<file path="src/rtl/nios_wallet_mem_copy_master_if.sv">
// Control and Avalon-MM bus bundle for nios_wallet_mem_copy_master.
// The optional checksum output is present only when MEM_COPY_CHECKSUM_EN is defined.
interface nios_wallet_mem_copy_master_if #(
  parameter int unsigned ADDR_W = 13,
  parameter int unsigned LEN_W  = 13
);
  // control side
  logic              start;
  logic [ADDR_W-1:0] src_addr;
  logic [ADDR_W-1:0] dst_addr;
  logic [LEN_W-1:0]  length;
  logic              busy;
  logic              done;
  logic              err;
  // RAM side
  logic [ADDR_W-1:0] address;
  logic              chipselect;
  logic              write;
  logic [31:0]       writedata;
  logic [3:0]        byteenable;
  logic [31:0]       readdata;
`ifdef MEM_COPY_CHECKSUM_EN
  logic [31:0]       checksum;
`endif

  modport master (
    input  start, src_addr, dst_addr, length, readdata,
    output busy, done, err, address, chipselect, write, writedata, byteenable
`ifdef MEM_COPY_CHECKSUM_EN
    , output checksum
`endif
  );

  modport slave (
    output start, src_addr, dst_addr, length, readdata,
    input  busy, done, err, address, chipselect, write, writedata, byteenable
`ifdef MEM_COPY_CHECKSUM_EN
    , input checksum
`endif
  );
endinterface

</file>
<file path="src/rtl/nios_wallet_mem_copy_master.sv">
// Avalon-MM block-copy master for the single-port on-chip RAM.
// Copies one 32-bit word at a time: read request, READ_LATENCY wait cycles, write.
// Optional feature macro: MEM_COPY_CHECKSUM_EN adds a modulo-2^32 sum of copied words.
module nios_wallet_mem_copy_master #(
  parameter int unsigned ADDR_W       = 13,
  parameter int unsigned DEPTH        = 6500,
  parameter int unsigned LEN_W        = 13,
  parameter int unsigned READ_LATENCY = 1
) (
  input  logic clk,
  input  logic reset,
  nios_wallet_mem_copy_master_if.master bus
);

  typedef enum logic [2:0] {
    IDLE,
    RD_REQ,
    RD_WAIT,
    WR,
    FIN
  } state_t;

  localparam int unsigned SUM_W  = ((ADDR_W > LEN_W) ? ADDR_W : LEN_W) + 1;
  localparam int unsigned WAIT_W = 3;

  state_t            state;
  state_t            next_state;

  logic [ADDR_W-1:0] src_ptr;
  logic [ADDR_W-1:0] dst_ptr;
  logic [LEN_W-1:0]  remaining;
  logic [31:0]       data_q;
  logic [WAIT_W-1:0] wait_cnt;
  logic              err_q;

  logic [SUM_W-1:0]  src_end;
  logic [SUM_W-1:0]  dst_end;
  logic              range_bad;
  logic              accept;
  logic              reject;
  logic              capture;
  logic              step;

  logic              cs;
  logic              wr;
  logic [ADDR_W-1:0] addr;
  logic [31:0]       wdata;

  // Range sums are one bit wider than the operands so they cannot wrap.
  assign src_end   = SUM_W'(bus.src_addr) + SUM_W'(bus.length);
  assign dst_end   = SUM_W'(bus.dst_addr) + SUM_W'(bus.length);
  assign range_bad = (src_end > SUM_W'(DEPTH)) || (dst_end > SUM_W'(DEPTH));

  // State register.
  always_ff @(posedge clk) begin
    if (reset) state <= IDLE;
    else       state <= next_state;
  end

  // Next-state logic and datapath strobes.
  always_comb begin
    next_state = state;
    accept     = 1'b0;
    reject     = 1'b0;
    capture    = 1'b0;
    step       = 1'b0;
    case (state)
      IDLE: begin
        if (bus.start) begin
          if (bus.length == '0) begin
            accept     = 1'b1;
            next_state = FIN;
          end else if (range_bad) begin
            reject     = 1'b1;
          end else begin
            accept     = 1'b1;
            next_state = RD_REQ;
          end
        end
      end
      RD_REQ:  next_state = RD_WAIT;
      RD_WAIT: begin
        if (wait_cnt == '0) begin
          capture    = 1'b1;
          next_state = WR;
        end
      end
      WR: begin
        step       = 1'b1;
        next_state = (remaining == LEN_W'(1)) ? FIN : RD_REQ;
      end
      FIN:     next_state = IDLE;
      default: next_state = IDLE;
    endcase
  end

  // Pointers, word counter, read-wait counter, captured data and err pulse.
  always_ff @(posedge clk) begin
    if (reset) begin
      src_ptr   <= '0;
      dst_ptr   <= '0;
      remaining <= '0;
      data_q    <= '0;
      wait_cnt  <= '0;
      err_q     <= 1'b0;
    end else begin
      err_q <= reject;
      if (accept) begin
        src_ptr   <= bus.src_addr;
        dst_ptr   <= bus.dst_addr;
        remaining <= bus.length;
      end
      if (state == RD_REQ)
        wait_cnt <= WAIT_W'(READ_LATENCY - 1);
      else if (state == RD_WAIT && wait_cnt != '0)
        wait_cnt <= wait_cnt - 1'b1;
      if (capture)
        data_q <= bus.readdata;
      if (step) begin
        src_ptr   <= src_ptr + 1'b1;
        dst_ptr   <= dst_ptr + 1'b1;
        remaining <= remaining - 1'b1;
      end
    end
  end

  // Bus drive; reset suppresses the access in the same cycle so an in-flight
  // write is never committed on the edge that aborts the copy.
  always_comb begin
    cs    = 1'b0;
    wr    = 1'b0;
    addr  = '0;
    wdata = '0;
    case (state)
      RD_REQ: begin
        cs   = 1'b1;
        addr = src_ptr;
      end
      WR: begin
        cs    = 1'b1;
        wr    = 1'b1;
        addr  = dst_ptr;
        wdata = data_q;
      end
      default: ;
    endcase
    if (reset) begin
      cs    = 1'b0;
      wr    = 1'b0;
      addr  = '0;
      wdata = '0;
    end
  end

  assign bus.chipselect = cs;
  assign bus.write      = wr;
  assign bus.address    = addr;
  assign bus.writedata  = wdata;
  assign bus.byteenable = cs ? 4'hF : 4'h0;
  assign bus.busy       = (state == RD_REQ) || (state == RD_WAIT) || (state == WR);
  assign bus.done       = (state == FIN);
  assign bus.err        = err_q;

`ifdef MEM_COPY_CHECKSUM_EN
  logic [31:0] checksum_q;

  // Running sum of captured words, cleared on each accepted start.
  always_ff @(posedge clk) begin
    if (reset)        checksum_q <= '0;
    else if (accept)  checksum_q <= '0;
    else if (capture) checksum_q <= checksum_q + bus.readdata;
  end

  assign bus.checksum = checksum_q;
`endif

endmodule

</file>
<file path="src/flat_wrapper.sv">
// flat-port wrapper written by rule: the top's interface ports become plain ports
module nios_wallet_mem_copy_master_flat 
#(
  parameter int unsigned ADDR_W       = 13,
  parameter int unsigned DEPTH        = 6500,
  parameter int unsigned LEN_W        = 13,
  parameter int unsigned READ_LATENCY = 1
)
  (clk, reset, bus_start, bus_src_addr, bus_dst_addr, bus_length, bus_readdata, bus_busy, bus_done, bus_err, bus_address, bus_chipselect, bus_write, bus_writedata, bus_byteenable);
  nios_wallet_mem_copy_master_if #(.ADDR_W(ADDR_W), .LEN_W(LEN_W)) bus_i ();
  input  logic clk;
  input  logic reset;
  input wire logic [$bits(bus_i.start)-1:0] bus_start;
  input wire logic [$bits(bus_i.src_addr)-1:0] bus_src_addr;
  input wire logic [$bits(bus_i.dst_addr)-1:0] bus_dst_addr;
  input wire logic [$bits(bus_i.length)-1:0] bus_length;
  input wire logic [$bits(bus_i.readdata)-1:0] bus_readdata;
  output wire logic [$bits(bus_i.busy)-1:0] bus_busy;
  output wire logic [$bits(bus_i.done)-1:0] bus_done;
  output wire logic [$bits(bus_i.err)-1:0] bus_err;
  output wire logic [$bits(bus_i.address)-1:0] bus_address;
  output wire logic [$bits(bus_i.chipselect)-1:0] bus_chipselect;
  output wire logic [$bits(bus_i.write)-1:0] bus_write;
  output wire logic [$bits(bus_i.writedata)-1:0] bus_writedata;
  output wire logic [$bits(bus_i.byteenable)-1:0] bus_byteenable;
  assign bus_i.start = bus_start;
  assign bus_i.src_addr = bus_src_addr;
  assign bus_i.dst_addr = bus_dst_addr;
  assign bus_i.length = bus_length;
  assign bus_i.readdata = bus_readdata;
  assign bus_busy = bus_i.busy;
  assign bus_done = bus_i.done;
  assign bus_err = bus_i.err;
  assign bus_address = bus_i.address;
  assign bus_chipselect = bus_i.chipselect;
  assign bus_write = bus_i.write;
  assign bus_writedata = bus_i.writedata;
  assign bus_byteenable = bus_i.byteenable;
  nios_wallet_mem_copy_master #(.ADDR_W(ADDR_W), .DEPTH(DEPTH), .LEN_W(LEN_W), .READ_LATENCY(READ_LATENCY)) u_core (.clk(clk), .reset(reset), .bus(bus_i));
endmodule
</file>
<file path="config.mk">
export PLATFORM = asap7
export DESIGN_NAME = nios_wallet_mem_copy_master_flat
export DESIGN_NICKNAME = d
export VERILOG_FILES = /design/src/rtl/nios_wallet_mem_copy_master_if.sv /design/src/rtl/nios_wallet_mem_copy_master.sv /design/src/flat_wrapper.sv
export SDC_FILE = /design/constraint.sdc
export NUM_CORES = 1
export LEC_CHECK = 0
export ABC_AREA = 1
export BUFFER_PORTS_ARGS = -buffer_cell BUFx2_ASAP7_75t_R
export CORE_ASPECT_RATIO = 1.4
export CORE_UTILIZATION = 53
export CORNER = TC
export CTS_CLUSTER_DIAMETER = 30
export CTS_CLUSTER_SIZE = 10
export DETAILED_ROUTE_END_ITERATION = 12
export MAX_ROUTING_LAYER = M5
export PLACE_DENSITY = 0.85
export SLEW_MARGIN = 25
export SYNTH_ARGS = -nofsm -noshare
export SYNTH_HDL_FRONTEND = slang
export SYNTH_SLANG_ARGS = --single-unit
export TNS_END_PERCENT = 20
</file>
<file path="constraint.sdc">
# times in ps, capacitances in fF
create_clock -name clk -period 420 [get_ports clk]
set_input_delay 63 -clock clk [delete_from_list [all_inputs] [get_ports clk]]
set_output_delay 63 -clock clk [all_outputs]
set_load 0.5 [all_outputs]
</file>
<file path="asap7_excerpts/config.mk">
# Excerpt of asap7/config.mk
# A value set with ?= is a default, which the design's own settings replace.
export DONT_USE_CELLS          = *x1p*_ASAP7* *xp*_ASAP7*
export DONT_USE_CELLS          += SDF* ICG*
export PLACE_DENSITY ?= 0.60
export MIN_ROUTING_LAYER       ?= M2
export MIN_CLK_ROUTING_LAYER   ?= M4
export MAX_ROUTING_LAYER       ?= M7
</file>
<file path="asap7_excerpts/tech.lef">
# Excerpt of asap7/lef/asap7_tech_1x_201209.lef
LAYER M2
  TYPE ROUTING ;
  DIRECTION HORIZONTAL ;
  WIDTH 0.018 ;
  PITCH 0.045 0.036 ;
END M2
LAYER M3
  TYPE ROUTING ;
  DIRECTION VERTICAL ;
  PITCH 0.036 ;
  WIDTH 0.018 ;
END M3
LAYER M4
  TYPE ROUTING ;
  DIRECTION HORIZONTAL ;
  PITCH 0.048 ;
  WIDTH 0.024 ;
END M4
LAYER M5
  TYPE ROUTING ;
  DIRECTION VERTICAL ;
  PITCH 0.048 ;
  WIDTH 0.024 ;
END M5
LAYER M6
  TYPE ROUTING ;
  DIRECTION HORIZONTAL ;
  PITCH 0.064 ;
  WIDTH 0.032 ;
END M6
LAYER M7
  TYPE ROUTING ;
  DIRECTION VERTICAL ;
  PITCH 0.064 ;
  WIDTH 0.032 ;
  TYPE ROUTING ;
  DIRECTION VERTICAL ;
END M7
# Excerpt of asap7/lef/asap7sc7p5t_28_R_1x_220121a.lef
SITE asap7sc7p5t
  CLASS CORE ;
  SIZE 0.054 BY 0.270 ;
END asap7sc7p5t
</file>
<file path="asap7_excerpts/setRC.tcl">
# Excerpt of asap7/setRC.tcl
# kohm/um and fF/um, for estimates until the routed wires are extracted.
set_layer_rc -layer M2 -resistance 4.62311E-02 -capacitance 1.84542E-01
set_layer_rc -layer M3 -resistance 3.63251E-02 -capacitance 1.53955E-01
set_layer_rc -layer M4 -resistance 2.03083E-02 -capacitance 1.89434E-01
set_layer_rc -layer M5 -resistance 1.93005E-02 -capacitance 1.71593E-01
set_layer_rc -layer M6 -resistance 1.18619E-02 -capacitance 1.76146E-01
set_layer_rc -layer M7 -resistance 1.25311E-02 -capacitance 1.47030E-01
set_wire_rc -signal -resistance 3.23151E-02 -capacitance 1.73323E-01
set_wire_rc -clock -resistance 5.13971E-02 -capacitance 1.44549E-01
</file>
<file path="asap7_excerpts/cells.lib">
/* Parts of the Liberty data used for synthesis and timing (excerpt, values as in the source). It
   holds, for a selection of cell families, the type with the most total area after synthesis of run
   1. It also covers part of the worst setup path after layout of run 1. Delay tables are given for
   some arcs of that path, cut to the rows and columns near its slews and loads. Units and nominal
   conditions, the same in each file, are given once. Other cells, attributes and tables are
   omitted. */
/* asap7/lib/NLDM/asap7sc7p5t_AO_RVT_TT_nldm_211120.lib.gz */
library (asap7sc7p5t_AO_RVT_TT_nldm_211120) {
  delay_model : table_lookup;
  capacitive_load_unit (1,ff);
  leakage_power_unit : "1pW";
  time_unit : "1ps";
  voltage_unit : "1V";
  nom_temperature : 25;
  nom_voltage : 0.7;
  operating_conditions (PVT_0P7V_25C) {
    process : 1;
    temperature : 25;
    voltage : 0.7;
  }
  cell (AOI21x1_ASAP7_75t_R) {
    area : 0.11664;
    leakage_power () {
      value : 126.959;
    }
    pin (Y) {
      direction : output;
      function : "(!A1 * !B) + (!A2 * !B)";
    }
    pin (A1) {
      direction : input;
      capacitance : 1.11252;
    }
    pin (A2) {
      direction : input;
      capacitance : 0.963289;
    }
    pin (B) {
      direction : input;
      capacitance : 1.13437;
    }
  }
}
/* asap7/lib/NLDM/asap7sc7p5t_INVBUF_RVT_TT_nldm_220122.lib.gz */
library (asap7sc7p5t_INVBUF_RVT_TT_nldm_211120) {
  lu_table_template (delay_template_7x7_x1) {
    variable_1 : input_net_transition;
    variable_2 : total_output_net_capacitance;
  }
  cell (BUFx2_ASAP7_75t_R) {
    area : 0.0729;
    pin (Y) {
      direction : output;
      function : "A";
      timing () {
        related_pin : "A";
        timing_sense : positive_unate;
        timing_type : combinational;
        cell_fall (delay_template_7x7_x1) {
          index_1 ("5, 10");
          index_2 ("1.44, 2.88");
          values ( \
            "18.469, 21.5177", \
            "20.1543, 23.2247" \
          );
        }
      }
    }
    pin (A) {
      direction : input;
      capacitance : 0.534279;
    }
  }
  cell (INVx1_ASAP7_75t_R) {
    area : 0.04374;
    pin (Y) {
      direction : output;
      function : "!A";
      timing () {
        related_pin : "A";
        timing_sense : negative_unate;
        timing_type : combinational;
        cell_fall (delay_template_7x7_x1) {
          index_1 ("10, 20, 40");
          index_2 ("1.44, 2.88");
          values ( \
            "10.1596, 14.8368", \
            "13.3743, 18.4017", \
            "17.8226, 24.5832" \
          );
        }
      }
    }
    pin (A) {
      direction : input;
      capacitance : 0.619928;
    }
  }
}
/* asap7/lib/NLDM/asap7sc7p5t_SEQ_RVT_TT_nldm_220123.lib */
library (asap7sc7p5t_SEQ_RVT_TT_nldm_220123) {
  cell (DFFHQNx1_ASAP7_75t_R) {
    area : 0.2916;
    leakage_power () {
      value : 229.737;
    }
    pin (QN) {
      direction : output;
      function : "IQN";
    }
    pin (CLK) {
      direction : input;
      capacitance : 0.474736;
    }
    pin (D) {
      direction : input;
      capacitance : 0.558822;
    }
    ff (IQN,IQNN) {
      clocked_on : "CLK";
      next_state : "!D";
    }
  }
}
/* asap7/lib/NLDM/asap7sc7p5t_SIMPLE_RVT_TT_nldm_211120.lib.gz */
library (asap7sc7p5t_SIMPLE_RVT_TT_nldm_211120) {
  lu_table_template (delay_template_7x7_x1) {
    variable_1 : input_net_transition;
    variable_2 : total_output_net_capacitance;
  }
  cell (AND2x2_ASAP7_75t_R) {
    area : 0.08748;
    pin (Y) {
      direction : output;
      function : "(A * B)";
      timing () {
        related_pin : "B";
        timing_sense : positive_unate;
        timing_type : combinational;
        cell_fall (delay_template_7x7_x1) {
          index_1 ("5, 10, 20, 40, 80");
          index_2 ("1.44, 2.88");
          values ( \
            "19.0076, 22.1021", \
            "20.6979, 23.8095", \
            "24.3725, 27.4639", \
            "30.8326, 34.0313", \
            "39.9316, 43.3393" \
          );
        }
      }
    }
    pin (A) {
      direction : input;
      capacitance : 0.483326;
    }
    pin (B) {
      direction : input;
      capacitance : 0.526322;
    }
  }
  cell (NAND2x1_ASAP7_75t_R) {
    area : 0.08748;
    leakage_power () {
      value : 91.2355;
    }
    pin (Y) {
      direction : output;
      function : "(!A) + (!B)";
      timing () {
        related_pin : "B";
        timing_sense : negative_unate;
        timing_type : combinational;
        cell_rise (delay_template_7x7_x1) {
          index_1 ("20, 40, 80");
          index_2 ("1.44, 2.88, 5.76");
          values ( \
            "16.7799, 22.6515, 34.1504", \
            "22.5123, 29.8862, 41.8162", \
            "30.6965, 40.686, 55.8825" \
          );
        }
      }
    }
    pin (A) {
      direction : input;
      capacitance : 0.990183;
    }
    pin (B) {
      direction : input;
      capacitance : 0.990331;
    }
  }
  cell (NOR2x1_ASAP7_75t_R) {
    area : 0.08748;
    leakage_power () {
      value : 82.0628;
    }
    pin (Y) {
      direction : output;
      function : "(!A * !B)";
    }
    pin (A) {
      direction : input;
      capacitance : 1.00136;
    }
    pin (B) {
      direction : input;
      capacitance : 1.01718;
    }
  }
  cell (XOR2x2_ASAP7_75t_R) {
    area : 0.16038;
    leakage_power () {
      value : 239.295;
    }
    pin (Y) {
      direction : output;
      function : "(A * !B) + (!A * B)";
    }
    pin (A) {
      direction : input;
      capacitance : 0.920837;
    }
    pin (B) {
      direction : input;
      capacitance : 0.972031;
    }
  }
}
</file>
; After elaboration in Yosys (flattened, before gate mapping)
; Cells that the tools add are included.
[op_classes]
add_sub_neg = 6
n_lt_le_gt_ge = 2
eq_ne = 8
muxes = 28
n_bitwise = 2
n_reduce_logical = 13
[ops]
columns = op, count
row1 = $mux W13, 7
row2 = $mux W32, 2
row3 = $add A13 B13 Y14, 2
row4 = $gt A14 B13 Y1 const B, 2
row5 = $add A13 B1 Y13 const B, 2
row6 = $pmux W13 S2, 1
row7 = $mux W3, 5
row8 = $eq A13 B1 Y1 const B, 1
row9 = $logic_not A13 Y1, 1
row10 = $sub A13 B1 Y13 const B, 1
row11 = $pmux W3 S4, 1
row12 = $mux W1, 11
row13 = $eq A3 B2 Y1 const B, 2
row14 = $logic_not A3 Y1, 2
row15 = $mux W4, 1
row16 = $reduce_or A2 Y1, 2
row17 = $reduce_or A4 Y1, 1
row18 = $eq A3 B1 Y1 const B, 1
row19 = $eq A3 B3 Y1 const B, 1
row20 = $logic_or A1 B1 Y1, 3
row21 = $ne A3 B3 Y1 const B, 1
row22 = $reduce_and A3 Y1, 1
row23 = $reduce_bool A3 Y1, 1
row24 = $sub A3 B1 Y3 const B, 1
row25 = 5 further kinds, 6
[totals]
register_bits = 78
in_bits = 74
out_inout_bits = 54

; Depth between registers and ports, before layout
; Gate-level depths: netlist of run 1.
[logic_depth]
word_depth = 9
ltp_mapped = 19

; Least setup slack after synthesis of run 1
; No wires, ideal clock.
[synth_timing]
path_kind = input -> register
start = input port bus_length[5]
end = register u_core.dst_ptr[10]
t_arrival_ps = 418.5
required_time_ps = 399.5
path_slack_ps = -19.0
path_stages = 16
n_path_buf = 2
cell_sequence = BUFx4f XNOR2x2 NOR2x1 NAND2x1 OAI21x1 XOR2x2 NAND2x1 NOR2x1 NAND2x2 NOR3x2 AOI21x1 OAI21x1 AOI21x1 BUFx6f NOR2x1 NOR2x2
[synth_between]
elab_chain_cells = 8
word_cells_on_any_way = 11
classes_between = add/sub: 2 / order compare: 2 / mux: 4 / reduce/logical: 3
[synth_rtl]
columns = element, line_no
row1 = "start, declared", flat_wrapper.sv:16  ; input wire logic [$bits(bus_i.length)-1:0] bus_length;
row2 = $add A13 B13 Y14 (on tied branches), "nios_wallet_mem_copy_master.sv:50, nios_wallet_mem_copy_master.sv:51"
row3 = $gt A14 B13 Y1, nios_wallet_mem_copy_master.sv:52  ; assign range_bad = (src_end > SUM_W'(DEPTH)) || (dst_end > SUM_W'(DEPTH));
row4 = $logic_or A1 B1 Y1, nios_wallet_mem_copy_master.sv:52
row5 = $mux W1, nios_wallet_mem_copy_master.sv:73  ; end else if (range_bad) begin
row6 = $mux W1 (*), nios_wallet_mem_copy_master.sv:70  ; if (bus.length == '0) begin
row7 = $mux W1 (*), nios_wallet_mem_copy_master.sv:69  ; if (bus.start) begin
row8 = $mux W1 (*), nios_wallet_mem_copy_master.sv:67  ; case (state)
row9 = $reduce_bool A2 Y1 (no source line) (*), n/a
row10 = "end signal, assigned", nios_wallet_mem_copy_master.sv:110  ; dst_ptr <= bus.dst_addr;
row11 = "end signal, assigned", nios_wallet_mem_copy_master.sv:121  ; dst_ptr <= dst_ptr + 1'b1;
row12 = "end, declared", nios_wallet_mem_copy_master.sv:30  ; logic [ADDR_W-1:0] dst_ptr;
; Every way passes the cells marked *; elsewhere a longest branch is shown, timed or not.
; A chain may end at the register's enable or synchronous reset.

; Worst setup path in the final report of run 1
[layout_timing]
start = register u_core.state[0]
end = output port bus_address[0]
[layout_between]
elab_chain_cells = 3
word_cells_on_any_way = 4
classes_between = eq/ne: 2 / mux: 2
[layout_rtl]
columns = element, line_no
row1 = "start, declared", nios_wallet_mem_copy_master.sv:26  ; state_t state;
row2 = "start signal, assigned", nios_wallet_mem_copy_master.sv:57  ; else state <= next_state;
row3 = $eq A3 B2 Y1 / $eq A3 B1 Y1 (equally long branches), nios_wallet_mem_copy_master.sv:134  ; case (state)
row4 = $pmux W13 S2 (*), nios_wallet_mem_copy_master.sv:134
row5 = $mux W13 (*), nios_wallet_mem_copy_master.sv:147  ; if (reset) begin
row6 = "end, declared", flat_wrapper.sv:21  ; output wire logic [$bits(bus_i.address)-1:0] bus_address;
; Marks and branches as above.

; Use of the excerpt's cells after synthesis of run 1
[synth_cell_usage]
columns = cell_type, count, total_area_um2
row1 = DFFHQNx1, 78, 22.745
row2 = NOR2x1, 134, 11.722
row3 = NAND2x1, 117, 10.235
row4 = AOI21x1, 68, 7.932
row5 = XOR2x2, 40, 6.415
row6 = AND2x2, 71, 6.211
row7 = INVx1, 139, 6.080
row8 = BUFx2, 40, 2.916
row9 = other types (28), 295, 33.257
row10 = total, 982, 107.513

; Worst setup path after layout of run 1, arc by arc
; Loads are pin plus wire capacitance. Wire resistance can move a delay away from a plain table lookup.
[layout_path_start]
path_kind = register -> output
launch_clock_arrival_ps = 62.8
[layout_path_arcs]
columns = cell_type, arc, edge_in_out, wire_delay_in_ps, input_transition_ps, output_load_fF, arc_delay_ps, out_arrival_ps
row1 = DFFHQNx1, CLK to QN, rise to rise, 0.0, 24.8, 3.05, 66.6, 129.4
row2 = INVx1, A to Y, rise to fall, 0.5, 39.2, 1.76, 19.1, 149.0
row3 = NAND2x1, B to Y, fall to rise, 0.1, 21.6, 3.38, 25.1, 174.2
row4 = NOR2x1, B to Y, rise to fall, 0.3, 41.9, 2.71, 25.7, 200.2
row5 = BUFx10, A to Y, fall to fall, 0.2, 29.4, 42.67, 41.3, 241.7
row6 = AND2x2, B to Y, fall to fall, 3.0, 44.3, 2.14, 33.3, 278.0
row7 = AO21x1, B to Y, fall to fall, 0.2, 13.3, 0.79, 23.2, 301.4
row8 = AND2x2, B to Y, fall to fall, 0.1, 10.5, 0.63, 19.1, 320.6
row9 = BUFx2, A to Y, fall to fall, 0.0, 9.4, 0.84, 18.7, 339.2
[layout_capture]
t_arrival_ps = 339.3
required_time_ps = 357.0
path_slack_ps = 17.7

==> flow_summary.json, run 1 <==
{
  "status": "finished clean",
  "initial_utilization": 0.536,
  "synth_warnings": 1,
  "cts_tree": "built",
  "routedWlPerCell_um": 1.72,
  "finalHoldViolations": 0,
  "path_class": "register to primary output",
  "core_um2": 201,
  "worst_pin_slew_ps": 130,
  "drtAntennaViolNets": 0,
  "ctsLongestPathBuffers": 2,
  "die_y_um": 18.9,
  "end_kind": "primary output",
  "drt_iter0_markers": 160,
  "fin_cells": 1284,
  "place.gp.congestion": 0.638,
  "synthFlopType": "DFFHQNx1",
  "power_density_mw_per_mm2": 6600,
  "power.leakage_nw": 114,
  "cap_violations": 0,
  "drv_slew": 0,
  "grt_pass1_vias": 7969,
  "wl_m2_um": 743,
  "crit_slowest_cell": "DFFHQNx1",
  "slew-limit-headroom": 0.593,
  "synth-seq-cells": 78,
  "synth.distinct_cells": 36,
  "routed_via_density": 6.44,
  "ir_worst_vdd_v": 0.00217,
  "cp_common_cell": "AND2x2",
  "arrival_ps": 339,
  "cts_buffers": 9,
  "clk_pin_slew_worst_paths_ps": 26,
  "port_buffers": 127,
  "wirelength_um": 2210,
  "fin_crit_sh": 0.958,
  "path_cells": "INVx1 > NAND2x1 > NOR2x1 > BUFx10 > AND2x2 > AO21x1 > AND2x2 > BUFx2",
  "setup_tns_ps": 0,
  "critical-path-max-stage-delay_ps": 67,
  "syn-num-nets": 1056,
  "clock-sinks": 78,
  "grt_overflow": 0,
  "n_fill_cell": 1061,
  "hpwl_um": 1820,
  "first_pass_iters": 4,
  "power_mw": 0.836,
  "fin_nets": 1230,
  "ys_seq_area_frac": 0.212,
  "post_cts.repair.setup_buffers": 0,
  "synth_top_area_cell": "DFFHQNx1",
  "max_freq_mhz": 2490,
  "die_w_um": 14.0,
  "row_count": 62,
  "cts_resized": 0,
  "syn-cell-area_um2": 108,
  "dr_wl_m4_um": 211,
  "ios": 128,
  "area_growth_pct": 17.8,
  "syn_avg_cell_area_um2": 0.109,
  "grt_pass1_wl_um": 3590,
  "drive_above_1_share": 0.381,
  "hp-class": "input pin to register",
  "die-area_um2": 265,
  "period_minus_slack_ps": 402,
  "crit_path_max_fanout": 55,
  "drc": 0,
  "clk_latency_ps": 64,
  "postSynthCellCount": 982,
  "wl_m3_um": 1180,
  "worstPathRequired_ps": 357,
  "placed_cells": 1269,
  "ys_top_cells_by_area": "DFFHQNx1, NOR2x1, NAND2x1",
  "cts_root_buffer": "BUFx4",
  "setup_viol": 0,
  "vias": 8275,
  "synth_top_area_frac": 0.212,
  "grt_max_degree": 67,
  "h-tree-depth": 3,
  "antenna_cells": 0,
  "finalClockSkew_ps": 4.39,
  "track_usage": 0.134,
  "startpoint_type": "register",
  "postCtsHoldBufs": 0,
  "rsz0062_at_grt": "false",
  "async_flop_share": 0
}
-- flip-flops by register name, summed over array words and instances (netlist names) --
name / count
u_core.bus.err: 1
u_core.src_ptr: 13
u_core.state: 3
u_core.data_q: 32
u_core.dst_ptr: 13
u_core.remaining: 13
u_core.wait_cnt: 3
-- layout make-up --
cell class | count | area [um^2] | area share
clock buffers | 12 | 1.68 | 0.0132
clock inverters | 3 | 0.277 | 0.00219
inverters | 140 | 6.17 | 0.0487
multi-input cells | 710 | 74.2 | 0.586
flip-flops and latches | 78 | 22.7 | 0.180
well taps | 124 | 3.62 | 0.0286
repair buffers | 217 | 17.9 | 0.142
-- synth_stat cells (2+ instances only) --
library cell    n
AND2x2         71
AND3x1         53
AO21x1         52
AO22x1          2
AOI21x1        68
BUFx2          40
BUFx3           3
BUFx4f          3
BUFx6f          8
DFFHQNx1       78
INVx1         139
NAND2x1       117
NAND3x1         7
NOR2x1        134
NOR2x2         19
NOR3x1          2
OA211x2        34
OA21x2         11
OAI21x1        54
OR2x2           6
OR3x1           9
XNOR2x2        18
XOR2x1          2
XOR2x2         40
-- per-stage QoR --
step	hold slack (ps)	instance area, um^2	util	setup slack [ps]
2_1_floorplan	70.0	108	-	-12.7
3_3_place_gp	73.0	125	0.621	-31.1
3_5_place_dp	73.5	125	0.621	-36.6
4_1_cts	25.9	127	0.631	10.6
5_1_grt	23.1	127	0.631	2.27
6_report	27.9	127	0.631	17.7
-- cell families (layout without fill, tap and decap cells) --
| group | after synthesis | in the layout | synth area share |
|---|---|---|---|
| buffers and inverters | 194 | 372 | 0.101 |
| AO/OA/AOI/OAI | 223 | 223 | 0.228 |
| adder cells (fa/ha/maj) | 1 | 1 | 0.00122 |
| AND/OR/NAND/NOR | 425 | 425 | 0.367 |
| XOR/XNOR | 61 | 61 | 0.0914 |
| flip-flops | 78 | 78 | 0.212 |
-- cell usage in the layout (no fill, tap or decap), drive strengths merged, types with 2 or more instances in the layout --
| cell | count |
|---|---|
| INV | 143 |
| NAND2 | 118 |
| XNOR2 | 19 |
| NOR3 | 3 |
| NOR2 | 153 |
| AND2 | 71 |
| AOI21 | 68 |
| AND3 | 53 |
| AO22 | 2 |
| OAI21 | 54 |
| AO21 | 52 |
| NAND3 | 8 |
| OR3 | 9 |
| XOR2 | 42 |
| OA21 | 11 |
| DFFHQN | 78 |
| OR2 | 6 |
| BUF | 229 |
| OA211 | 34 |
-- path summary, 6_finish.rpt --
check / start / to / slack [ps] / cells past startpoint
max: u_core.state[0] / bus_address[0] / 18 / 8
min: bus_readdata[23] / u_core.data_q[23] / 28 / 2
max reg2reg: u_core.dst_ptr[1] / u_core.dst_ptr[11] / 27 / 15
min reg2reg: u_core.remaining[5] / u_core.remaining[5] / 74 / 2
-- layer usage --
metal	track usage	share of wire
M7	-	0
M6	-	0
M5	0.0270	0.033
M4	0.0256	0.096
M3	0.227	0.53
M2	0.216	0.34
-- worst max-delay path: cells and delay by family, from the launching register on --
kind	cells	cell delay (ps)
flops	1	67
buf+inv	3	79
simple gates	4	103
compound gates	1	23
-- power by group --
part | switching (mW) | internal, mW
clock | 0.0794 | 0.0804
sequential | 0.0242 | 0.271
combinational | 0.209 | 0.172
total | 0.313 | 0.523
(Power assumes the default switching activity.)
==> run 2, diff against run 1 <==
--- a/config.mk
+++ b/config.mk
@@ -8,13 +8,13 @@
 export ABC_AREA = 1
 export BUFFER_PORTS_ARGS = -buffer_cell BUFx2_ASAP7_75t_R
 export CORE_ASPECT_RATIO = 1.4
-export CORE_UTILIZATION = 53
+export CORE_UTILIZATION = 60
 export CORNER = TC
 export CTS_CLUSTER_DIAMETER = 30
 export CTS_CLUSTER_SIZE = 10
 export DETAILED_ROUTE_END_ITERATION = 12
 export MAX_ROUTING_LAYER = M5
-export PLACE_DENSITY = 0.85
+export PLACE_DENSITY = 0.91
 export SLEW_MARGIN = 25
 export SYNTH_ARGS = -nofsm -noshare
 export SYNTH_HDL_FRONTEND = slang
==> constraint.sdc (replaced) <==
# times in ps, capacitances in fF
create_clock -name clk -period 510 [get_ports clk]
set_input_delay 76.5 -clock clk [delete_from_list [all_inputs] [get_ports clk]]
set_output_delay 76.5 -clock clk [all_outputs]
set_load 0.5 [all_outputs]
==> run 2 against run 1 <==
Combinational power decreased by 24%. Hold slack improved by 9.5 ps. First-iteration DRC count decreased by 13%. Cell count decreased by 6.6%. Clock power decreased by 14%. Design area decreased by 5.5%. Utilization increased by 4.6 points. Via count decreased by 2.9%. Die area decreased by 10%. Critical path type is now input pin to register. Critical endpoint is now u_core.src_ptr[9]. Highest routed layer unchanged.
==> flow_summary.json, run 2 (same netlist as run 1, synthesis figures left out) <==
{
  "status": "finished clean",
  "port_buffers": 127,
  "end_kind": "register",
  "drt_iter0_markers": 139,
  "cts_tree": "built",
  "place.gp.congestion": 0.640,
  "crit_path_max_fanout": 28,
  "clock-sinks": 78,
  "final_common_cell": "INVx1",
  "post_cts.repair.setup_buffers": 0,
  "vias": 8033,
  "initial_utilization": 0.608,
  "routed_via_density": 6.70,
  "max_freq_mhz": 2340,
  "grt_pass1_wl_um": 3540,
  "routedWlPerCell_um": 1.81,
  "drtAntennaViolNets": 0,
  "cap_violations": 0,
  "rsz0062_at_grt": "false",
  "seq_area_um2": 22.7,
  "path_class": "input pin to register",
  "wl_m2_um": 735,
  "first_pass_iters": 4,
  "worstPathRequired_ps": 561,
  "multi_input_area_um2": 73.9,
  "setup_viol": 0,
  "cts_resized": 0,
  "fin_cells": 1199,
  "postCtsHoldBufs": 0,
  "track_usage": 0.147,
  "die_w_um": 13.3,
  "slew-limit-headroom": 0.591,
  "wl_m3_um": 1140,
  "cts_root_buffer": "BUFx4",
  "setup_tns_ps": 0,
  "grt_overflow": 0,
  "final_cell_mix": "INVx1, NOR2x1, BUFx2, NAND2x1, DFFHQNx1",
  "row_count": 58,
  "core_um2": 177,
  "period_minus_slack_ps": 427,
  "largest_reg_flops": 32,
  "die_y_um": 17.8,
  "top_register": "u_core.data_q",
  "cts_buffers": 9,
  "clk_pin_slew_worst_paths_ps": 31,
  "grt_max_degree": 78,
  "timing.reg2reg.setup_slack_ps": 116,
  "antenna_cells": 0,
  "finalClockSkew_ps": 5.45,
  "fin_nets": 1152,
  "finalHoldViolations": 0,
  "drc": 0,
  "clk_latency_ps": 66,
  "ctsLongestPathBuffers": 2,
  "wirelength_um": 2170,
  "ios": 128,
  "placed_cells": 1183,
  "fin_crit_sh": 0.838,
  "hpwl_um": 1740,
  "die-area_um2": 237,
  "grt_pass1_vias": 7840,
  "power.leakage_nw": 105,
  "hp-class": "input pin to register",
  "ir_worst_vdd_v": 0.00266,
  "arrival_ps": 479,
  "drive_above_1_share": 0.332,
  "n_fill_cell": 929,
  "drv_slew": 0,
  "worst_pin_slew_ps": 131,
  "area_growth_pct": 11.3,
  "startpoint_type": "input pin",
  "dr_wl_m4_um": 225,
  "h-tree-depth": 3,
  "power_mw": 0.672,
  "power_density_mw_per_mm2": 5620
}
==> run 2: changes by cell type in the layout (fill, tap and decap cells not counted), sizes merged <==
| cell | previous run | this run |
|---|---|---|
| CKINVDC | 0 | 3 |
| BUF | 229 | 149 |
==> run 2: worst max-delay path: stages <==
cell and delay, ps:
BUFx2 33, NAND2x1 29, AND2x2 26, AOI21x1 19, AOI21x1 31, OAI21x1 16, XOR2x2 40, INVx1 14
NAND2x2 22, NOR3x2 21, AOI21x1 19, OAI21x1 13, AOI21x1 19, BUFx10 37, NOR2x1 28, NOR2x2 13
==> run 2: report_power, final <==
part | switching, mW | leakage, nW | internal (mW) | total [mW]
Clock | 0.0777 | 2.69 | 0.0602 | 0.138
Combinational | 0.167 | 84.6 | 0.124 | 0.291
Sequential | 0.0202 | 17.3 | 0.223 | 0.243
==> run 2: final cells by class <==
cell class | instances | area share
clock buffers | 10 | 0.0113
clock inverters | 6 | 0.0111
inverters | 140 | 0.0514
multi-input cells | 710 | 0.618
flip-flops and latches | 78 | 0.190
well taps | 116 | 0.0283
repair buffers | 139 | 0.0900
==> run 2: per-layer routing <==
| metal | up-vias | part of all wire | track usage |
|---|---|---|---|
| M5 | 0 | 0.030 | 0.0267 |
| M6 | 0 | 0 | - |
| M7 | - | 0 | - |
| M2 | 4219 | 0.34 | 0.234 |
| M4 | 76 | 0.10 | 0.0307 |
| M1 | 3287 | - | - |
| M3 | 451 | 0.53 | 0.251 |
==> run 2: final timing paths <==
path	start	endpoint	depth (start not counted)
worst max-delay path	bus_length[1]	u_core.src_ptr[9]	16
worst min-delay path	bus_readdata[28]	u_core.data_q[28]	2
worst max register to register	u_core.dst_ptr[1]	u_core.dst_ptr[11]	15
worst min register to register	u_core.remaining[5]	u_core.remaining[5]	2
==> run 2: stage by stage <==
stage / worst slack [ps] / area (um^2) / hold slack, ps / utilization
after floorplan: 57.5 / 108 / 70.0 / -
after global placement: 27.7 / 117 / 72.4 / 0.662
after detailed placement: 22.4 / 117 / 73.7 / 0.662
after CTS: 80.6 / 120 / 36.1 / 0.677
after global routing: 66.0 / 120 / 32.8 / 0.677
final: 82.7 / 120 / 37.4 / 0.677
==> run 3, diff against run 2 <==
--- a/config.mk
+++ b/config.mk
@@ -8,13 +8,13 @@
 export ABC_AREA = 1
 export BUFFER_PORTS_ARGS = -buffer_cell BUFx2_ASAP7_75t_R
 export CORE_ASPECT_RATIO = 1.4
-export CORE_UTILIZATION = 60
+export CORE_UTILIZATION = 53
 export CORNER = TC
 export CTS_CLUSTER_DIAMETER = 30
 export CTS_CLUSTER_SIZE = 10
 export DETAILED_ROUTE_END_ITERATION = 12
 export MAX_ROUTING_LAYER = M5
-export PLACE_DENSITY = 0.91
+export PLACE_DENSITY = 0.85
 export SLEW_MARGIN = 25
 export SYNTH_ARGS = -nofsm -noshare
 export SYNTH_HDL_FRONTEND = slang
==> constraint.sdc (replaced) <==
# times in ps, capacitances in fF
create_clock -name clk -period 380 [get_ports clk]
set_input_delay 57 -clock clk [delete_from_list [all_inputs] [get_ports clk]]
set_output_delay 57 -clock clk [all_outputs]
set_load 0.5 [all_outputs]
==> run 3 against run 2 <==
Combinational power grew 53%. Flip-flop and latch count is the same. Non-clock buffer count grew 110. Design area grew 9.3%. First-iteration DRC count grew 0.72%. Cell count grew 9.8%. Hold slack lost 20 ps. Critical path depth shrank 1. Die area grew 11%. Setup slack lost 75 ps. Clock-buffer cell count is the same. Via count grew 5.3%.
==> flow_summary.json, run 3 (same netlist as run 1, synthesis figures left out) <==
{
  "arrival_ps": 426,
  "power_density_mw_per_mm2": 7310,
  "place_ws_ps": -68.4,
  "status": "finished clean",
  "wl_m2_um": 769,
  "slew-limit-headroom": 0.670,
  "final_cell_mix": "INVx1, NOR2x1, BUFx2, NAND2x1, BUFx3",
  "wirelength_um": 2350,
  "p_int_mw": 0.584,
  "row_count": 62,
  "ctsLongestPathBuffers": 2,
  "antenna_cells": 0,
  "finalHoldViolations": 0,
  "p_comb_frac": 0.465,
  "postCtsHoldBufs": 0,
  "power_frac_clock": 0.194,
  "crit_path_max_fanout": 3,
  "wl_m3_um": 1260,
  "die-area_um2": 265,
  "worst_pin_slew_ps": 106,
  "n_fill_cell": 1053,
  "routedWlPerCell_um": 1.79,
  "setup_viol": 0,
  "max_freq_mhz": 2680,
  "drive_above_1_share": 0.403,
  "drv_slew": 0,
  "multi_input_area_um2": 74.3,
  "placed_cells": 1293,
  "drtAntennaViolNets": 0,
  "grt_max_degree": 67,
  "grt_pass1_vias": 8150,
  "drc": 0,
  "hpwl_um": 1890,
  "ios": 128,
  "startpoint_type": "register",
  "h-tree-depth": 3,
  "worst_slack_ps": 7.31,
  "fin_cells": 1317,
  "cts_root_buffer": "BUFx4",
  "largest_reg_flops": 32,
  "initial_utilization": 0.536,
  "first_pass_iters": 4,
  "drt_iter0_markers": 140,
  "die_y_um": 18.9,
  "track_usage": 0.140,
  "clock-sinks": 78,
  "fin_crit_sh": 0.981,
  "finalClockSkew_ps": 4.47,
  "p_sw_frac": 0.389,
  "fin_nets": 1262,
  "port_buffers": 127,
  "power.leakage_nw": 120,
  "final_common_cell": "INVx1",
  "top_layer": "M5",
  "grt_pass1_wl_um": 3710,
  "routed_via_density": 6.42,
  "grt_overflow": 0,
  "clk_pin_slew_worst_paths_ps": 30,
  "hp-class": "input pin to register",
  "die_w_um": 14.0,
  "ir_worst_vdd_v": 0.00273,
  "setup_tns_ps": 0,
  "dr_wl_m4_um": 231,
  "place.gp.congestion": 0.641,
  "cap_violations": 0,
  "area_growth_pct": 21.6,
  "seq_area_um2": 22.7,
  "whs_ps": 17.8,
  "path_class": "register to register",
  "vias": 8456,
  "cts_buffers": 9,
  "power.switching_mw": 0.371,
  "cts_tree": "built",
  "end_kind": "register",
  "clk_latency_ps": 66,
  "top_register": "u_core.data_q",
  "seqPwrFrac": 0.341,
  "period_minus_slack_ps": 373,
  "rsz0062_at_grt": "true",
  "core_um2": 201,
  "worstPathRequired_ps": 434
}
-- run 3: area by class of cell --
class                   instances  area share
multi-input cells             710       0.569
flip-flops and latches         78       0.174
repair buffers                249       0.162
inverters                     140      0.0475
well taps                     124      0.0277
clock buffers                  10      0.0104
clock inverters                 6      0.0101
-- run 3: per-stage QoR --
step / instance area (um^2) / total power, mW / utilization
floorplan: 108 / 0.682 / -
global placement: 127 / 0.765 / 0.632
detailed placement: 127 / 0.771 / 0.632
CTS: 130 / 0.949 / 0.646
global route: 131 / 0.985 / 0.652
finish: 131 / 0.955 / 0.652
-- run 3: what timing repair did --
action	4_1_cts	5_1_grt
hold endpoints to repair	0	0
setup buffers	0	5
setup endpoints to repair	0	50
gates resized for setup	0	15
-- run 3: routing by layer --
metal	track usage	vias to the layer above
M7	-	-
M6	-	0
M4	0.0279	81
M5	0.0305	0
M1	-	3507
M2	0.218	4423
M3	0.240	445
-- run 3: final timing paths --
path / from / depth (start not counted) / to / slack [ps]
setup / recovery: u_core.dst_ptr[0] / 15 / u_core.dst_ptr[11] / 7
hold / removal: bus_readdata[6] / 2 / u_core.data_q[6] / 18
setup reg to reg: u_core.dst_ptr[0] / 15 / u_core.dst_ptr[11] / 7
hold reg to reg: u_core.remaining[5] / 2 / u_core.remaining[5] / 73
-- run 3: power groups by stage --
| stage | sequential [mW] | clock, mW | combinational (mW) |
|---|---|---|---|
| final | 0.326 | 0.186 | 0.444 |
| after global routing | 0.328 | 0.194 | 0.463 |
| after CTS | 0.326 | 0.186 | 0.437 |
| after detailed placement | 0.336 | 0 | 0.435 |
| after global placement | 0.336 | 0 | 0.429 |
| after floorplan | 0.334 | 0 | 0.348 |
-- run 3: critical path, stage by stage, from the launching register on --
cell,delay [ps]
DFFHQNx1,62
NOR2x1,21
AND2x2,28
NAND2x1,14
NOR2x1,18
NAND2x1,17
NOR2x1,19
NAND2x1,15
OR3x1,37
NOR2x1,21
INVx1,17
NAND2x1,13
AND3x1,27
AO21x1,19
NOR2x1,18
NOR2x2,12
